===== config.mk =====
export PLATFORM = ihp-sg13g2
export DESIGN_NAME = extmem_arbiter_flat
export DESIGN_NICKNAME = d
export VERILOG_FILES = /design/src/rtl/extmem_arbiter_if.sv /design/src/rtl/extmem_arbiter.sv /design/src/flat_wrapper.sv
export SDC_FILE = /design/constraint.sdc
export NUM_CORES = 1
export LEC_CHECK = 0
export ABC_AREA = 1
export BUFFER_PORTS_ARGS = -buffer_cell sg13g2_buf_2
export CAP_MARGIN = 20
export CORE_ASPECT_RATIO = 0.7
export CORE_UTILIZATION = 43
export CTS_CLUSTER_DIAMETER = 200
export DETAILED_ROUTE_END_ITERATION = 10
export HOLD_SLACK_MARGIN = 0.08
export PLACE_DENSITY = 0.78
export SYNTH_ARGS = -nofsm -noshare
export SYNTH_HDL_FRONTEND = slang
export SYNTH_SLANG_ARGS = --single-unit

===== constraint.sdc =====
create_clock -name clk -period 1.55 [get_ports clk]
set_clock_uncertainty 0.1 [all_clocks]
set_input_delay 0.155 -clock clk [delete_from_list [all_inputs] [get_ports clk]]
set_output_delay 0.155 -clock clk [all_outputs]
set_load 0.02 [all_outputs]

===== src/rtl/extmem_arbiter_if.sv =====
// Bundle of the arbiter's requester-side and external-memory-side signals.
//   Requester side : req_i, we_i, addr_i, wdata_i  -> arbiter
//                    gnt_o, rvalid_o, rdata_o, rerr_o, busy_o <- arbiter
//   Memory side    : request_extmem, write_extmem, addr_extmem, w_data <- arbiter
//                    valid_extmem, data_extmem -> arbiter
// Modports:
//   slave  - the arbiter itself
//   master - the environment (requesters + external memory)
interface extmem_arbiter_if #(
  parameter int unsigned N_REQ  = 4,
  parameter int unsigned ADDR_W = 32,
  parameter int unsigned DATA_W = 32
);
  logic [N_REQ-1:0]        req_i;
  logic [N_REQ-1:0]        we_i;
  logic [N_REQ*ADDR_W-1:0] addr_i;
  logic [N_REQ*DATA_W-1:0] wdata_i;
  logic [N_REQ-1:0]        gnt_o;
  logic [N_REQ-1:0]        rvalid_o;
  logic [DATA_W-1:0]       rdata_o;
  logic                    rerr_o;
  logic                    busy_o;
  logic                    request_extmem;
  logic                    write_extmem;
  logic [ADDR_W-1:0]       addr_extmem;
  logic [DATA_W-1:0]       w_data;
  logic                    valid_extmem;
  logic [DATA_W-1:0]       data_extmem;

  modport slave (
    input  req_i, we_i, addr_i, wdata_i, valid_extmem, data_extmem,
    output gnt_o, rvalid_o, rdata_o, rerr_o, busy_o,
    output request_extmem, write_extmem, addr_extmem, w_data
  );

  modport master (
    output req_i, we_i, addr_i, wdata_i, valid_extmem, data_extmem,
    input  gnt_o, rvalid_o, rdata_o, rerr_o, busy_o,
    input  request_extmem, write_extmem, addr_extmem, w_data
  );
endinterface


===== src/rtl/extmem_arbiter.sv =====
// Round-robin arbiter sharing one external-memory port between N_REQ requesters.
// One transaction in flight at a time: writes are posted (one request cycle),
// reads block until valid_extmem. All outputs are registered.
// Ports:
//   clk - clock, all logic on posedge
//   rst - synchronous active-low reset
//   bus - extmem_arbiter_if.slave (requester handshake + external memory port)
// Optional feature: define EXTMEM_ARB_TIMEOUT_EN to abort reads that get no
// valid_extmem within TO_CYC cycles (rvalid_o pulses with rerr_o=1, rdata_o=0).
module extmem_arbiter #(
  parameter int unsigned N_REQ  = 4,
  parameter int unsigned ADDR_W = 32,
  parameter int unsigned DATA_W = 32,
  parameter int unsigned TO_CYC = 64
) (
  input  logic             clk,
  input  logic             rst,
  extmem_arbiter_if.slave  bus
);
  localparam int unsigned PtrW = $clog2(N_REQ);

  typedef enum logic [1:0] {StIdle, StWr, StRdWait} state_e;

  state_e            state_q, state_d;
  logic [PtrW-1:0]   ptr_q, ptr_d;
  logic [PtrW-1:0]   owner_q, owner_d;

  logic              win_valid;
  logic [PtrW-1:0]   win_idx;
  logic              rd_done;
  logic              rd_err;

  logic [N_REQ-1:0]  gnt_q, gnt_d;
  logic [N_REQ-1:0]  rvalid_q, rvalid_d;
  logic [DATA_W-1:0] rdata_q, rdata_d;
  logic [ADDR_W-1:0] addr_q, addr_d;
  logic [DATA_W-1:0] wdata_q, wdata_d;
  logic              req_ext_q, req_ext_d;
  logic              wr_ext_q, wr_ext_d;
  logic              busy_q, busy_d;
  logic              rerr_q, rerr_d;

  // (base + off) mod N_REQ without relying on a power-of-two N_REQ.
  function automatic logic [PtrW-1:0] wrap_add(input logic [PtrW-1:0] base,
                                               input int unsigned off);
    int unsigned s;
    s = 32'(base) + off;
    if (s >= N_REQ) s = s - N_REQ;
    return PtrW'(s);
  endfunction

  // Winner: first set request scanning upward from ptr_q, wrapping.
  always_comb begin
    win_valid = 1'b0;
    win_idx   = '0;
    for (int unsigned i = 0; i < N_REQ; i++) begin
      if (!win_valid && bus.req_i[wrap_add(ptr_q, i)]) begin
        win_valid = 1'b1;
        win_idx   = wrap_add(ptr_q, i);
      end
    end
  end

  assign rd_done = (state_q == StRdWait) && bus.valid_extmem;

`ifdef EXTMEM_ARB_TIMEOUT_EN
  localparam int unsigned CntW = (TO_CYC > 1) ? $clog2(TO_CYC) : 1;

  logic [CntW-1:0] cnt_q, cnt_d;

  // valid_extmem in the expiry cycle takes priority via rd_done.
  assign rd_err = (state_q == StRdWait) && !bus.valid_extmem &&
                  (cnt_q == CntW'(TO_CYC - 1));

  always_comb begin
    cnt_d = '0;
    if (state_q == StRdWait && !rd_done && !rd_err) cnt_d = cnt_q + 1'b1;
  end

  always_ff @(posedge clk) begin
    if (!rst) cnt_q <= '0;
    else      cnt_q <= cnt_d;
  end
`else
  assign rd_err = 1'b0;
`endif

  // State register.
  always_ff @(posedge clk) begin
    if (!rst) begin
      state_q <= StIdle;
      ptr_q   <= '0;
      owner_q <= '0;
    end else begin
      state_q <= state_d;
      ptr_q   <= ptr_d;
      owner_q <= owner_d;
    end
  end

  // Next-state logic.
  always_comb begin
    state_d = state_q;
    ptr_d   = ptr_q;
    owner_d = owner_q;
    unique case (state_q)
      StIdle: begin
        if (win_valid) begin
          state_d = bus.we_i[win_idx] ? StWr : StRdWait;
          ptr_d   = wrap_add(win_idx, 1);
          owner_d = win_idx;
        end
      end
      StWr:     state_d = StIdle;
      StRdWait: if (rd_done || rd_err) state_d = StIdle;
      default:  state_d = StIdle;
    endcase
  end

  // Output logic: next values of the output registers.
  always_comb begin
    gnt_d     = '0;
    rvalid_d  = '0;
    rdata_d   = rdata_q;
    addr_d    = addr_q;
    wdata_d   = wdata_q;
    req_ext_d = 1'b0;
    wr_ext_d  = 1'b0;
    rerr_d    = rerr_q;
    unique case (state_q)
      StIdle: begin
        if (win_valid) begin
          gnt_d[win_idx] = 1'b1;
          addr_d         = bus.addr_i[32'(win_idx)*ADDR_W +: ADDR_W];
          wdata_d        = bus.wdata_i[32'(win_idx)*DATA_W +: DATA_W];
          req_ext_d      = 1'b1;
          wr_ext_d       = bus.we_i[win_idx];
        end
      end
      StWr: ;  // the single write cycle ends; request drops
      StRdWait: begin
        req_ext_d = 1'b1;
        if (rd_done) begin
          rvalid_d[owner_q] = 1'b1;
          rdata_d           = bus.data_extmem;
          rerr_d            = 1'b0;
          req_ext_d         = 1'b0;
        end else if (rd_err) begin
          rvalid_d[owner_q] = 1'b1;
          rdata_d           = '0;
          rerr_d            = 1'b1;
          req_ext_d         = 1'b0;
        end
      end
      default: ;
    endcase
    busy_d = (state_d != StIdle);
  end

  always_ff @(posedge clk) begin
    if (!rst) begin
      gnt_q     <= '0;
      rvalid_q  <= '0;
      rdata_q   <= '0;
      addr_q    <= '0;
      wdata_q   <= '0;
      req_ext_q <= 1'b0;
      wr_ext_q  <= 1'b0;
      busy_q    <= 1'b0;
      rerr_q    <= 1'b0;
    end else begin
      gnt_q     <= gnt_d;
      rvalid_q  <= rvalid_d;
      rdata_q   <= rdata_d;
      addr_q    <= addr_d;
      wdata_q   <= wdata_d;
      req_ext_q <= req_ext_d;
      wr_ext_q  <= wr_ext_d;
      busy_q    <= busy_d;
      rerr_q    <= rerr_d;
    end
  end

  assign bus.gnt_o          = gnt_q;
  assign bus.rvalid_o       = rvalid_q;
  assign bus.rdata_o        = rdata_q;
  assign bus.busy_o         = busy_q;
  assign bus.request_extmem = req_ext_q;
  assign bus.write_extmem   = wr_ext_q;
  assign bus.addr_extmem    = addr_q;
  assign bus.w_data         = wdata_q;
`ifdef EXTMEM_ARB_TIMEOUT_EN
  assign bus.rerr_o         = rerr_q;
`else
  assign bus.rerr_o         = 1'b0;
`endif

endmodule


===== src/flat_wrapper.sv =====
// flat-port wrapper written by rule: the top's interface ports become plain ports
module extmem_arbiter_flat 
#(
  parameter int unsigned N_REQ  = 4,
  parameter int unsigned ADDR_W = 32,
  parameter int unsigned DATA_W = 32,
  parameter int unsigned TO_CYC = 64
)
  (clk, rst, bus_req_i, bus_we_i, bus_addr_i, bus_wdata_i, bus_valid_extmem, bus_data_extmem, bus_gnt_o, bus_rvalid_o, bus_rdata_o, bus_rerr_o, bus_busy_o, bus_request_extmem, bus_write_extmem, bus_addr_extmem, bus_w_data);
  extmem_arbiter_if #(.N_REQ(N_REQ), .ADDR_W(ADDR_W), .DATA_W(DATA_W)) bus_i ();
  input  logic clk;
  input  logic rst;
  input wire logic [$bits(bus_i.req_i)-1:0] bus_req_i;
  input wire logic [$bits(bus_i.we_i)-1:0] bus_we_i;
  input wire logic [$bits(bus_i.addr_i)-1:0] bus_addr_i;
  input wire logic [$bits(bus_i.wdata_i)-1:0] bus_wdata_i;
  input wire logic [$bits(bus_i.valid_extmem)-1:0] bus_valid_extmem;
  input wire logic [$bits(bus_i.data_extmem)-1:0] bus_data_extmem;
  output wire logic [$bits(bus_i.gnt_o)-1:0] bus_gnt_o;
  output wire logic [$bits(bus_i.rvalid_o)-1:0] bus_rvalid_o;
  output wire logic [$bits(bus_i.rdata_o)-1:0] bus_rdata_o;
  output wire logic [$bits(bus_i.rerr_o)-1:0] bus_rerr_o;
  output wire logic [$bits(bus_i.busy_o)-1:0] bus_busy_o;
  output wire logic [$bits(bus_i.request_extmem)-1:0] bus_request_extmem;
  output wire logic [$bits(bus_i.write_extmem)-1:0] bus_write_extmem;
  output wire logic [$bits(bus_i.addr_extmem)-1:0] bus_addr_extmem;
  output wire logic [$bits(bus_i.w_data)-1:0] bus_w_data;
  assign bus_i.req_i = bus_req_i;
  assign bus_i.we_i = bus_we_i;
  assign bus_i.addr_i = bus_addr_i;
  assign bus_i.wdata_i = bus_wdata_i;
  assign bus_i.valid_extmem = bus_valid_extmem;
  assign bus_i.data_extmem = bus_data_extmem;
  assign bus_gnt_o = bus_i.gnt_o;
  assign bus_rvalid_o = bus_i.rvalid_o;
  assign bus_rdata_o = bus_i.rdata_o;
  assign bus_rerr_o = bus_i.rerr_o;
  assign bus_busy_o = bus_i.busy_o;
  assign bus_request_extmem = bus_i.request_extmem;
  assign bus_write_extmem = bus_i.write_extmem;
  assign bus_addr_extmem = bus_i.addr_extmem;
  assign bus_w_data = bus_i.w_data;
  extmem_arbiter #(.N_REQ(N_REQ), .ADDR_W(ADDR_W), .DATA_W(DATA_W), .TO_CYC(TO_CYC)) u_core (.clk(clk), .rst(rst), .bus(bus_i));
endmodule

==> run_results.csv, run 1 <==
group,metric,value,unit
layout,post-route-util,97.4,%
yosys,synthCells,951,
global_routing,grt_use_total,22.5,%
sta,fin_ws,-0.749,ns
cts,clk_latency,0.38,ns
detailed_routing,first_pass_iters,6,
power_and_ir_drop,switching_power,13500,uW
hold_path,hold_end,"u_core.bus.rdata_o[26]",
layout,final_area,0.0280,mm2
detailed_routing,ant_nets,0,
sta,period_minus_slack,2.30,ns
sta,slew_violations,0,
place,dp_cells,1578,
place,dp.final_hpwl,36.4,mm
critical_path,slowest_delay,0.27,ns
yosys,synth_most_common_cell,"nand3_1",
global_routing,grt_overflow,0,
detailed_routing,drc_errors,0,
critical_path,crit_chain,"buf_1 -> nand2_1 -> nand2_1 -> nor2_2 -> o21ai_1 -> nand2_1 -> nor2_2 -> nor2_2 -> buf_8 -> buf_16 -> buf_2 -> a21oi_1 -> nor2b_1 -> nor2_1",
cts,clock-sinks,113,
yosys,yosysSeqAreaShare,43.3,%
yosys,ys_ff_latch,113,
critical_path,end_kind,"flip-flop",
sta,hold_viol_final,0,
yosys,synthTopCellsByArea,"dfrbpq_1, nand3_1, nand2_1, o21ai_1, a21oi_1",
critical_path,crit_required,1.68,ns
cts,clkTransAtPathRegs,0.03,ns
cts,cts_tree,"built",
layout,drive_gt1_share,42.5,%
power_and_ir_drop,p_clk_share,15.0,%
yosys,synth_comb_area_leader,"simple AND/OR/NAND/NOR gates",
detailed_routing,wl_metal4,28.2,mm
floorplan,die_x,241,um
yosys,synth_common_cells,"nand3_1, nand2_1, dfrbpq_1",
floorplan,dieArea,0.0432,mm2
critical_path,r2r_start,"u_core.ptr_q[0]",
critical_path,ff2ff_setup_slack,-0.75,ns
detailed_routing,wl_per_cell,49.4,um
yosys,yosys.area.top_type_share,43.3,%
power_and_ir_drop,pwr-share-seq,18.2,%
hold_path,hold_path_depth,4,
yosys,ys.flop_type,"dfrbpq_1",
layout,layout.cells.non_filler,2000,
critical_path,path_max_fanout,6,
critical_path,rr_endpoint,"u_core.bus.addr_extmem[2]",
run,drv_cap,0,
place,post-place-ws,-0.347,ns
cts,cts_made_buffers,49,
detailed_routing,via_per_inst,7.40,
yosys,synth_area_per_cell,13.5,um2
critical_path,critPathSlowestCell,"dfrbpq_2",
sta,max_slew_margin,88.9,%
sta,layout_worst_path_cycle_share,148,%
layout,fin_nets,2285,
yosys,synth_xor_area_share,0.227,%
run_status,violations,"max-fanout violations, negative setup slack",
yosys,ys_types,24,
yosys,synth_warnings,1,
place,port_buffers,405,
floorplan,num_rows,37,
hold_path,hp-class,"input port to flip-flop",
power_and_ir_drop,power.density,1130,mW/mm2
layout,syn_to_final_growth,119,%
detailed_routing,drtIter0Drc,2434,
power_and_ir_drop,p_sw_share,42.5,%
global_routing,grt_max_degree,17,
run_status,status,"complete, but fails checks",
sta,setup_violations,78,
detailed_routing,drt_wl_total,98.7,mm
sta,max_freq,435,MHz
critical_path,worstPathArrival,2.43,ns
yosys,synth_simple_gate_area_share,34.1,%
power_and_ir_drop,p_int,18300,uW
yosys,synth_mux_area_share,0,%
global_routing,antenna_found_initial,1,
floorplan,die_h,179,um
global_routing,grt_pass1_vias,12300,
place,dpl_cell_area,0.0185,mm2
sta,tns,-42.17,ns
detailed_routing,wirelength_metal2,37.1,mm
sta,rsz0062_at_grt,"true",
global_routing,grt_pass1_wl,105,mm
yosys,synth_compound_area_share,12.5,%
floorplan,core,0.0287,mm2
floorplan,boundaryPins,407,
critical_path,path_class,"flip-flop to flip-flop",
power_and_ir_drop,peakVddDrop,33.5,mV
power_and_ir_drop,combPwrFrac,66.8,%
detailed_routing,vias,14800,
cts,cts-root-buf,"buf_8",
yosys,syn-cell-area,0.0128,mm2
detailed_routing,dr_wl_metal3,32.3,mm
floorplan,start_util,44.5,%
power_and_ir_drop,power_leakage,0.519,uW
critical_path,worstSetupStartpointType,"flip-flop",
cts,cts_htree_levels,5,
sta,drv_fanout,1,
sta,worstMarginPinSlew,0.279,ns
yosys,synth_top_area_cell,"dfrbpq_1",
cts,clockBufferDepth,3,
hold_path,min-delay-start,"bus_data_extmem[26]",
layout,fillCellCount,284,
critical_path,reg2reg_depth,14,
place,place_congestion,0.609,
floorplan,tap_cells,0,
-- critical path: cells and delay by family, from the launching register on --
family,cells,cell delay (ns)
and+or+nand+nor,8,1.05
buffers and inverters,4,0.42
AOI/OAI and AO/OA,2,0.30
DFF,1,0.27
-- registers in the layout, summed over array words and instances (netlist names), 2 cells and up --
name	flops
u_core.bus.rdata_o	32
u_core.bus.gnt_o	4
u_core.bus.w_data	32
u_core.bus.rvalid_o	4
u_core.owner_q	2
u_core.state_q	2
u_core.ptr_q	2
u_core.bus.addr_extmem	32
-- power groups by stage --
stage / sequential, uW / clock [uW] / combinational (uW)
6_report: 5790 / 4750 / 21200
3_3_place_gp: 5550 / 0 / 10600
5_1_grt: 5780 / 4790 / 21300
4_1_cts: 5570 / 4350 / 14300
2_1_floorplan: 5960 / 0 / 6000
3_5_place_dp: 5580 / 0 / 10700
-- routing by layer --
metal / track usage [%] / part of all wire (%) / up-vias
Metal1: - / - / 5217
Metal2: 56.4 / 38 / 6765
Metal3: 27.2 / 33 / 2562
Metal4: 11.8 / 29 / 265
Metal5: 0 / 1.1 / -
-- per-stage QoR --
step,power (uW),hold WS [ns]
2_1_floorplan,12000,0.154
3_3_place_gp,16100,0.186
3_5_place_dp,16300,0.192
4_1_cts,24200,0.197
5_1_grt,31800,0.235
6_report,31800,0.244
-- area by class of cell --
class	instances	area (um2)	area share (%)
diodes	1	5.44	0.0195
clock buffers	49	1500	5.38
clock inverters	15	81.6	0.292
inverters	55	356	1.27
multi-input cells	701	6900	24.7
flip-flops and latches	113	5540	19.8
tie cells	114	827	2.96
repair buffers	952	12800	45.6
-- kinds of logic after synthesis --
group	after synthesis
flip-flops	113
AO/OA/AOI/OAI	176
XOR/XNOR	2
buffers and inverters	135
AND/OR/NAND/NOR	523
other	2
-- how the worst max path moves through the flow --
stage / depth (start not counted) / slack, ns / from / to
after floorplan: 13 / 0.1 / u_core.ptr_q[0] / u_core.bus.addr_extmem[26]
final: 14 / -0.75 / u_core.ptr_q[0] / u_core.bus.addr_extmem[2]
after global placement: 16 / -0.16 / u_core.ptr_q[0] / u_core.bus.addr_extmem[30]
after global routing: 17 / -0.70 / u_core.ptr_q[0] / u_core.bus.w_data[1]
after CTS: 14 / -0.11 / u_core.ptr_q[0] / u_core.bus.w_data[3]
after detailed placement: 16 / -0.35 / u_core.ptr_q[0] / u_core.bus.addr_extmem[27]
-- layout by cell type (no fill, tap or decap), drive strengths merged, types with 31 or more instances in the layout --
cell type and instances:
nand2 165, dlygate4sd3 299, tiehi 113, nor2 93, buf 702, o21ai 104
inv 70, dfrbpq 113, nand3 173, nor2b 60, nor3 31, a21oi 71
-- repair_timing --
item	in CTS	in global routing
gates resized for setup	190	220
endpoints found under the hold margin	108	0
pin swaps	49	83
setup buffers	29	40
hold buffers	299	0
setup endpoints to repair	75	82
Note: power is estimated with default switching activity, not from simulation.
==> run 2, diff against run 1 <==
CELL_PAD_IN_SITES_DETAIL_PLACEMENT = 0   (was unset)
CELL_PAD_IN_SITES_GLOBAL_PLACEMENT = 2   (was unset)
CORE_UTILIZATION = 24   (was 43)
PLACE_DENSITY = unset   (was 0.78)
PLACE_DENSITY_LB_ADDON = 0.1   (was unset)
==> run 2 against run 1 <==
Compared with the run above: the run still ends with max-fanout violations, negative setup slack unresolved; sequential share of layout area grew 0.95 points; setup slack gained 0.58 ns; wire length shrank 46%; sequential power down 4.1%; largest power group unchanged; critical path depth is 2 higher.
==> run_results.csv, run 2 (synthesis gave the netlist of run 1 again) <==
group,metric,value,unit
run_status,status,"complete, but fails checks",
run_status,violations,"max-fanout violations, negative setup slack",
global_routing,grt_pass1_vias,10300,
hold_path,hp-class,"flip-flop to flip-flop",
floorplan,die_x,311,um
critical_path,worstPathArrival,1.87,ns
global_routing,antenna_found_initial,0,
global_routing,grt_use_total,9.71,%
place,place_congestion,0.591,
critical_path,path_max_fanout,8,
place,post-place-ws,-0.267,ns
cts,cts_htree_levels,5,
floorplan,dieArea,0.0710,mm2
sta,slew_violations,0,
floorplan,tap_cells,0,
power_and_ir_drop,peakVddDrop,22.7,mV
global_routing,grt_pass1_wl,77.8,mm
global_routing,grt_overflow,0,
floorplan,boundaryPins,407,
detailed_routing,wl_per_cell,27.5,um
power_and_ir_drop,power.density,940,mW/mm2
detailed_routing,vias,9630,
sta,fin_ws,-0.172,ns
detailed_routing,via_per_inst,4.95,
cts,clock-sinks,113,
sta,worstMarginPinSlew,0.212,ns
run,drv_cap,0,
detailed_routing,ant_nets,0,
cts,cts-root-buf,"buf_8",
layout,mostFrequentLayoutCell,"buf_2",
layout,layout_common_cells,"buf_2, dlygate4sd3_1, nand3_1, tiehi, dfrbpq_1",
place,dp.final_hpwl,41.0,mm
layout,diodes,0,
floorplan,die_h,228,um
power_and_ir_drop,p_clk_share,17.5,%
detailed_routing,first_pass_iters,4,
sta,setup_violations,69,
power_and_ir_drop,p_sw_share,34.7,%
power_and_ir_drop,pwr-share-seq,22.1,%
detailed_routing,wirelength_metal2,28.7,mm
layout,fin_nets,2231,
global_routing,grt_max_degree,17,
layout,syn_to_final_growth,109,%
cts,cts_tree,"built",
power_and_ir_drop,p_int,16400,uW
sta,period_minus_slack,1.72,ns
sta,layout_worst_path_cycle_share,111,%
critical_path,path_class,"flip-flop to flip-flop",
detailed_routing,wl_metal4,1.38,mm
sta,max_freq,581,MHz
cts,clk_latency,0.37,ns
sta,hold_viol_final,0,
layout,drive_gt1_share,37.3,%
power_and_ir_drop,combPwrFrac,60.4,%
detailed_routing,drtIter0Drc,502,
power_and_ir_drop,power_leakage,1.85,uW
critical_path,end_kind,"flip-flop",
floorplan,start_util,24.6,%
floorplan,num_rows,50,
layout,post-route-util,51.2,%
floorplan,core,0.0521,mm2
sta,max_slew_margin,91.5,%
power_and_ir_drop,switching_power,8710,uW
cts,clockBufferDepth,3,
cts,clkTransAtPathRegs,0.02,ns
critical_path,crit_required,1.70,ns
sta,drv_fanout,1,
detailed_routing,drt_wl_total,53.5,mm
detailed_routing,drc_errors,0,
sta,rsz0062_at_grt,"true",
detailed_routing,dr_wl_metal3,23.5,mm
cts,cts_made_buffers,49,
place,port_buffers,405,
critical_path,worstSetupStartpointType,"flip-flop",
run 2: cell types whose count changed in the layout (fill, tap and decap cells not counted), sizes merged:
| cell | before | now |
|---|---|---|
| antennanp | 1 | 0 |
| buf | 702 | 651 |
| dlygate4sd3 | 299 | 296 |
run 2: what timing repair did:
action,CTS,global route
hold buffers,295,1
hold endpoints to repair,106,1
setup buffers,8,8
endpoints found under the setup margin,77,78
pin swaps,23,35
resized for setup,134,81
run 2: power groups by stage:
stage	Combinational [uW]	Clock (uW)	Sequential, uW
CTS	14000	4460	5550
global route	16500	4640	5620
finish	15200	4390	5550
floorplan	6000	0	5960
detailed placement	11500	0	5580
global placement	11600	0	5560
run 2: cell type report:
type                            instances  area (um2)
Clock inverter                         15        81.6
Clock buffer                           49        1500
Inverter                               55         356
Tie cell                              114         827
Multi-Input combinational cell        701        6560
Sequential cell                       113        5540
Timing Repair Buffer                  898       11800
Fill cell                            3076       25400
run 2: metrics by stage:
step	power [uW]	hold slack (ns)	area, um2	TNS, ns	std cells
2_1_floorplan	12000	0.154	13600	0	1063
3_3_place_gp	17200	0.186	18600	-18.83	1570
3_5_place_dp	17100	0.193	18600	-15.93	1570
4_1_cts	24100	-0.00708	26000	-8.49	1937
5_1_grt	26700	0.190	26700	-18.81	1945
6_report	25100	0.196	26700	-9.29	1945
run 2: final timing paths:
kind	start	to	slack (ns)	cells past startpoint
min reg2reg	u_core.owner_q[0]	u_core.bus.rvalid_o[0]	0.20	1
min	u_core.owner_q[0]	u_core.bus.rvalid_o[0]	0.20	1
max	u_core.ptr_q[0]	u_core.bus.addr_extmem[1]	-0.17	16
max reg2reg	u_core.ptr_q[0]	u_core.bus.addr_extmem[1]	-0.17	16
run 2: layer usage:
metal | vias up | share of wire, % | global-route usage (%)
Metal1 | 5109 | - | -
Metal2 | 4367 | 54 | 24.0
Metal3 | 154 | 44 | 15.5
Metal4 | 0 | 2.6 | 0.263
Metal5 | - | 0 | 0
run 2: worst max-delay path: stages (launching register included):
cell	delay, ns
dfrbpq_2	0.22
buf_8	0.09
xor2_1	0.13
nand2_1	0.08
nand2_2	0.05
buf_2	0.08
nand2_2	0.05
nand3_1	0.05
nand2_2	0.13
buf_8	0.13
buf_16	0.07
buf_16	0.08
buf_16	0.08
nand3_1	0.04
nand3_1	0.09
nor2b_1	0.08
nor2_1	0.04
==> run 3, diff against run 2 <==
BUFFER_PORTS_ARGS = -buffer_cell sg13g2_buf_1   (was -buffer_cell sg13g2_buf_2)
CELL_PAD_IN_SITES_GLOBAL_PLACEMENT = 1   (was 2)
CORE_UTILIZATION = 31   (was 24)
==> run 3 against run 2 <==
Compared with the run above: the flow still finishes with violations (max-fanout violations, negative setup slack); wire length is 0.87% lower; combinational power is 5% lower; die area down 20%; first-iteration DRC count is 11% higher; cell area down 3.4%; final cell count increased by 0.41%; critical path type unchanged.
==> run_results.csv, run 3 (synthesis gave the netlist of run 1 again) <==
group,metric,value,unit
cts,clockBufferDepth,3,
critical_path,slowest_delay,0.24,ns
sta,period_minus_slack,1.72,ns
detailed_routing,wl_per_cell,27.2,um
sta,setup_violations,70,
layout,ff_latch_area,0.00554,mm2
floorplan,start_util,31.7,%
critical_path,crit_chain,"buf_8 -> nand2_2 -> nand2_2 -> buf_2 -> buf_1 -> nand4_1 -> nand2_1 -> nor2_2 -> nor2_2 -> buf_2 -> buf_8 -> inv_16 -> buf_16 -> nor2b_2 -> nor3_2 -> nor2_1",
run,drv_cap,0,
critical_path,crit_required,1.69,ns
sta,hold_ws,0.201,ns
layout,mostFrequentLayoutCell,"buf_1",
global_routing,grt_pass1_wl,76.2,mm
global_routing,grt_max_degree,17,
detailed_routing,drtIter0Drc,559,
layout,multi_input_area,0.00656,mm2
critical_path,critPathSlowestCell,"dfrbpq_2",
cts,clkTransAtPathRegs,0.03,ns
floorplan,num_rows,44,
detailed_routing,vias,10100,
layout,diodes,0,
layout,layout_common_cells,"buf_1, dlygate4sd3_1, nand3_1, tiehi, dfrbpq_1",
place,dpl_cell_area,0.0177,mm2
sta,drv_fanout,1,
run_status,violations,"max-fanout violations, negative setup slack",
place,dp.final_hpwl,37.8,mm
critical_path,end_kind,"flip-flop",
run_status,status,"complete, but fails checks",
cts,clk_latency,0.37,ns
detailed_routing,via_per_inst,5.17,
detailed_routing,first_pass_iters,5,
floorplan,boundaryPins,407,
detailed_routing,drc_errors,0,
global_routing,grt_use_total,11.9,%
layout,syn_to_final_growth,102,%
layout,fillCellCount,2077,
sta,worstMarginPinSlew,0.275,ns
critical_path,startpoint,"u_core.ptr_q[0]",
sta,max_freq,582,MHz
cts,cts_htree_levels,5,
power_and_ir_drop,peakVddDrop,24.2,mV
layout,final_area,0.0258,mm2
sta,tns,-7.91,ns
layout,fin_nets,2239,
floorplan,core,0.0403,mm2
place,port_buffers,405,
floorplan,die_h,205,um
critical_path,worstPathArrival,1.86,ns
sta,hold_viol_final,0,
layout,drive_gt1_share,16.8,%
sta,rsz0062_at_grt,"true",
layout,post-route-util,63.9,%
detailed_routing,drt_wl_total,53.1,mm
cts,cts_tree,"built",
global_routing,antenna_found_initial,0,
cts,cts-root-buf,"buf_8",
detailed_routing,ant_nets,0,
floorplan,dieArea,0.0569,mm2
cts,cts_made_buffers,49,
critical_path,worstSetupStartpointType,"flip-flop",
critical_path,reg2reg_depth,16,
critical_path,path_class,"flip-flop to flip-flop",
global_routing,grt_pass1_vias,10400,
critical_path,rr_endpoint,"u_core.bus.addr_extmem[23]",
sta,layout_worst_path_cycle_share,111,%
place,place_congestion,0.612,
critical_path,ff2ff_setup_slack,-0.17,ns
global_routing,grt_overflow,0,
power_and_ir_drop,power.density,945,mW/mm2
hold_path,hp-class,"flip-flop to flip-flop",
floorplan,die_x,278,um
cts,clock-sinks,113,
sta,fin_ws,-0.167,ns
sta,slew_violations,0,
critical_path,r2r_start,"u_core.ptr_q[0]",
floorplan,tap_cells,0,
critical_path,path_max_fanout,8,
sta,max_slew_margin,89.0,%
power_and_ir_drop,power_leakage,1.17,uW
critical_path,endpoint,"u_core.bus.addr_extmem[23]",
## run 3: how the worst min path moves through the flow
| stage | startpoint | to | slack (ns) | cells past startpoint |
|---|---|---|---|---|
| global placement | u_core.owner_q[1] | u_core.bus.rvalid_o[1] | 0.20 | 1 |
| CTS | bus_data_extmem[30] | u_core.bus.rdata_o[30] | 0.18 | 4 |
| global route | bus_data_extmem[2] | u_core.bus.rdata_o[2] | 0.19 | 4 |
| detailed placement | u_core.owner_q[1] | u_core.bus.rvalid_o[0] | 0.20 | 1 |
| finish | u_core.owner_q[0] | u_core.bus.rvalid_o[2] | 0.20 | 1 |
| floorplan | bus_data_extmem[0] | u_core.bus.rdata_o[0] | 0.15 | 2 |
## run 3: routing by layer
layer	wire [um]	GRT usage, %	vias to the layer above
Metal2	27600	29.3	4590
Metal1	-	-	5116
Metal5	25	0	-
Metal4	3010	1.09	6
Metal3	22500	18.4	389
## run 3: cell type report
| type | instances | area share [%] |
|---|---|---|
| clock inverters | 15 | 0.317 |
| repair buffers | 906 | 42.4 |
| flip-flops and latches | 113 | 21.5 |
| inverters | 55 | 1.33 |
| clock buffers | 49 | 5.83 |
| tie cells | 114 | 3.21 |
| multi-input cells | 701 | 25.5 |
## run 3: per-stage QoR
stage	total power (uW)	setup WS (ns)	std cells
3_3_place_gp	16200	-0.280	1570
2_1_floorplan	12000	0.0985	1063
6_report	24400	-0.167	1953
4_1_cts	22700	-0.124	1943
5_1_grt	25800	-0.335	1953
3_5_place_dp	16200	-0.275	1570
## run 3: power by group
group          total, uW  switching (uW)  internal [uW]
sequential          5550             301           5250
combinational      14500            7080           7400
clock               4320            1240           3080
total              24400            8620          15700
## run 3: critical path, delay by kind of cell, from the launching register on
kind	cells	cell delay, ns
flops	1	0.24
simple gates	9	0.68
buf+inv	7	0.58
## run 3: what timing repair did
action,in CTS,in global routing
endpoints found under the setup margin,77,77
hold buffers,295,0
gates cloned,0,0
pin swaps,42,55
hold endpoints to repair,101,0
resized for setup,124,113
setup buffers,14,11
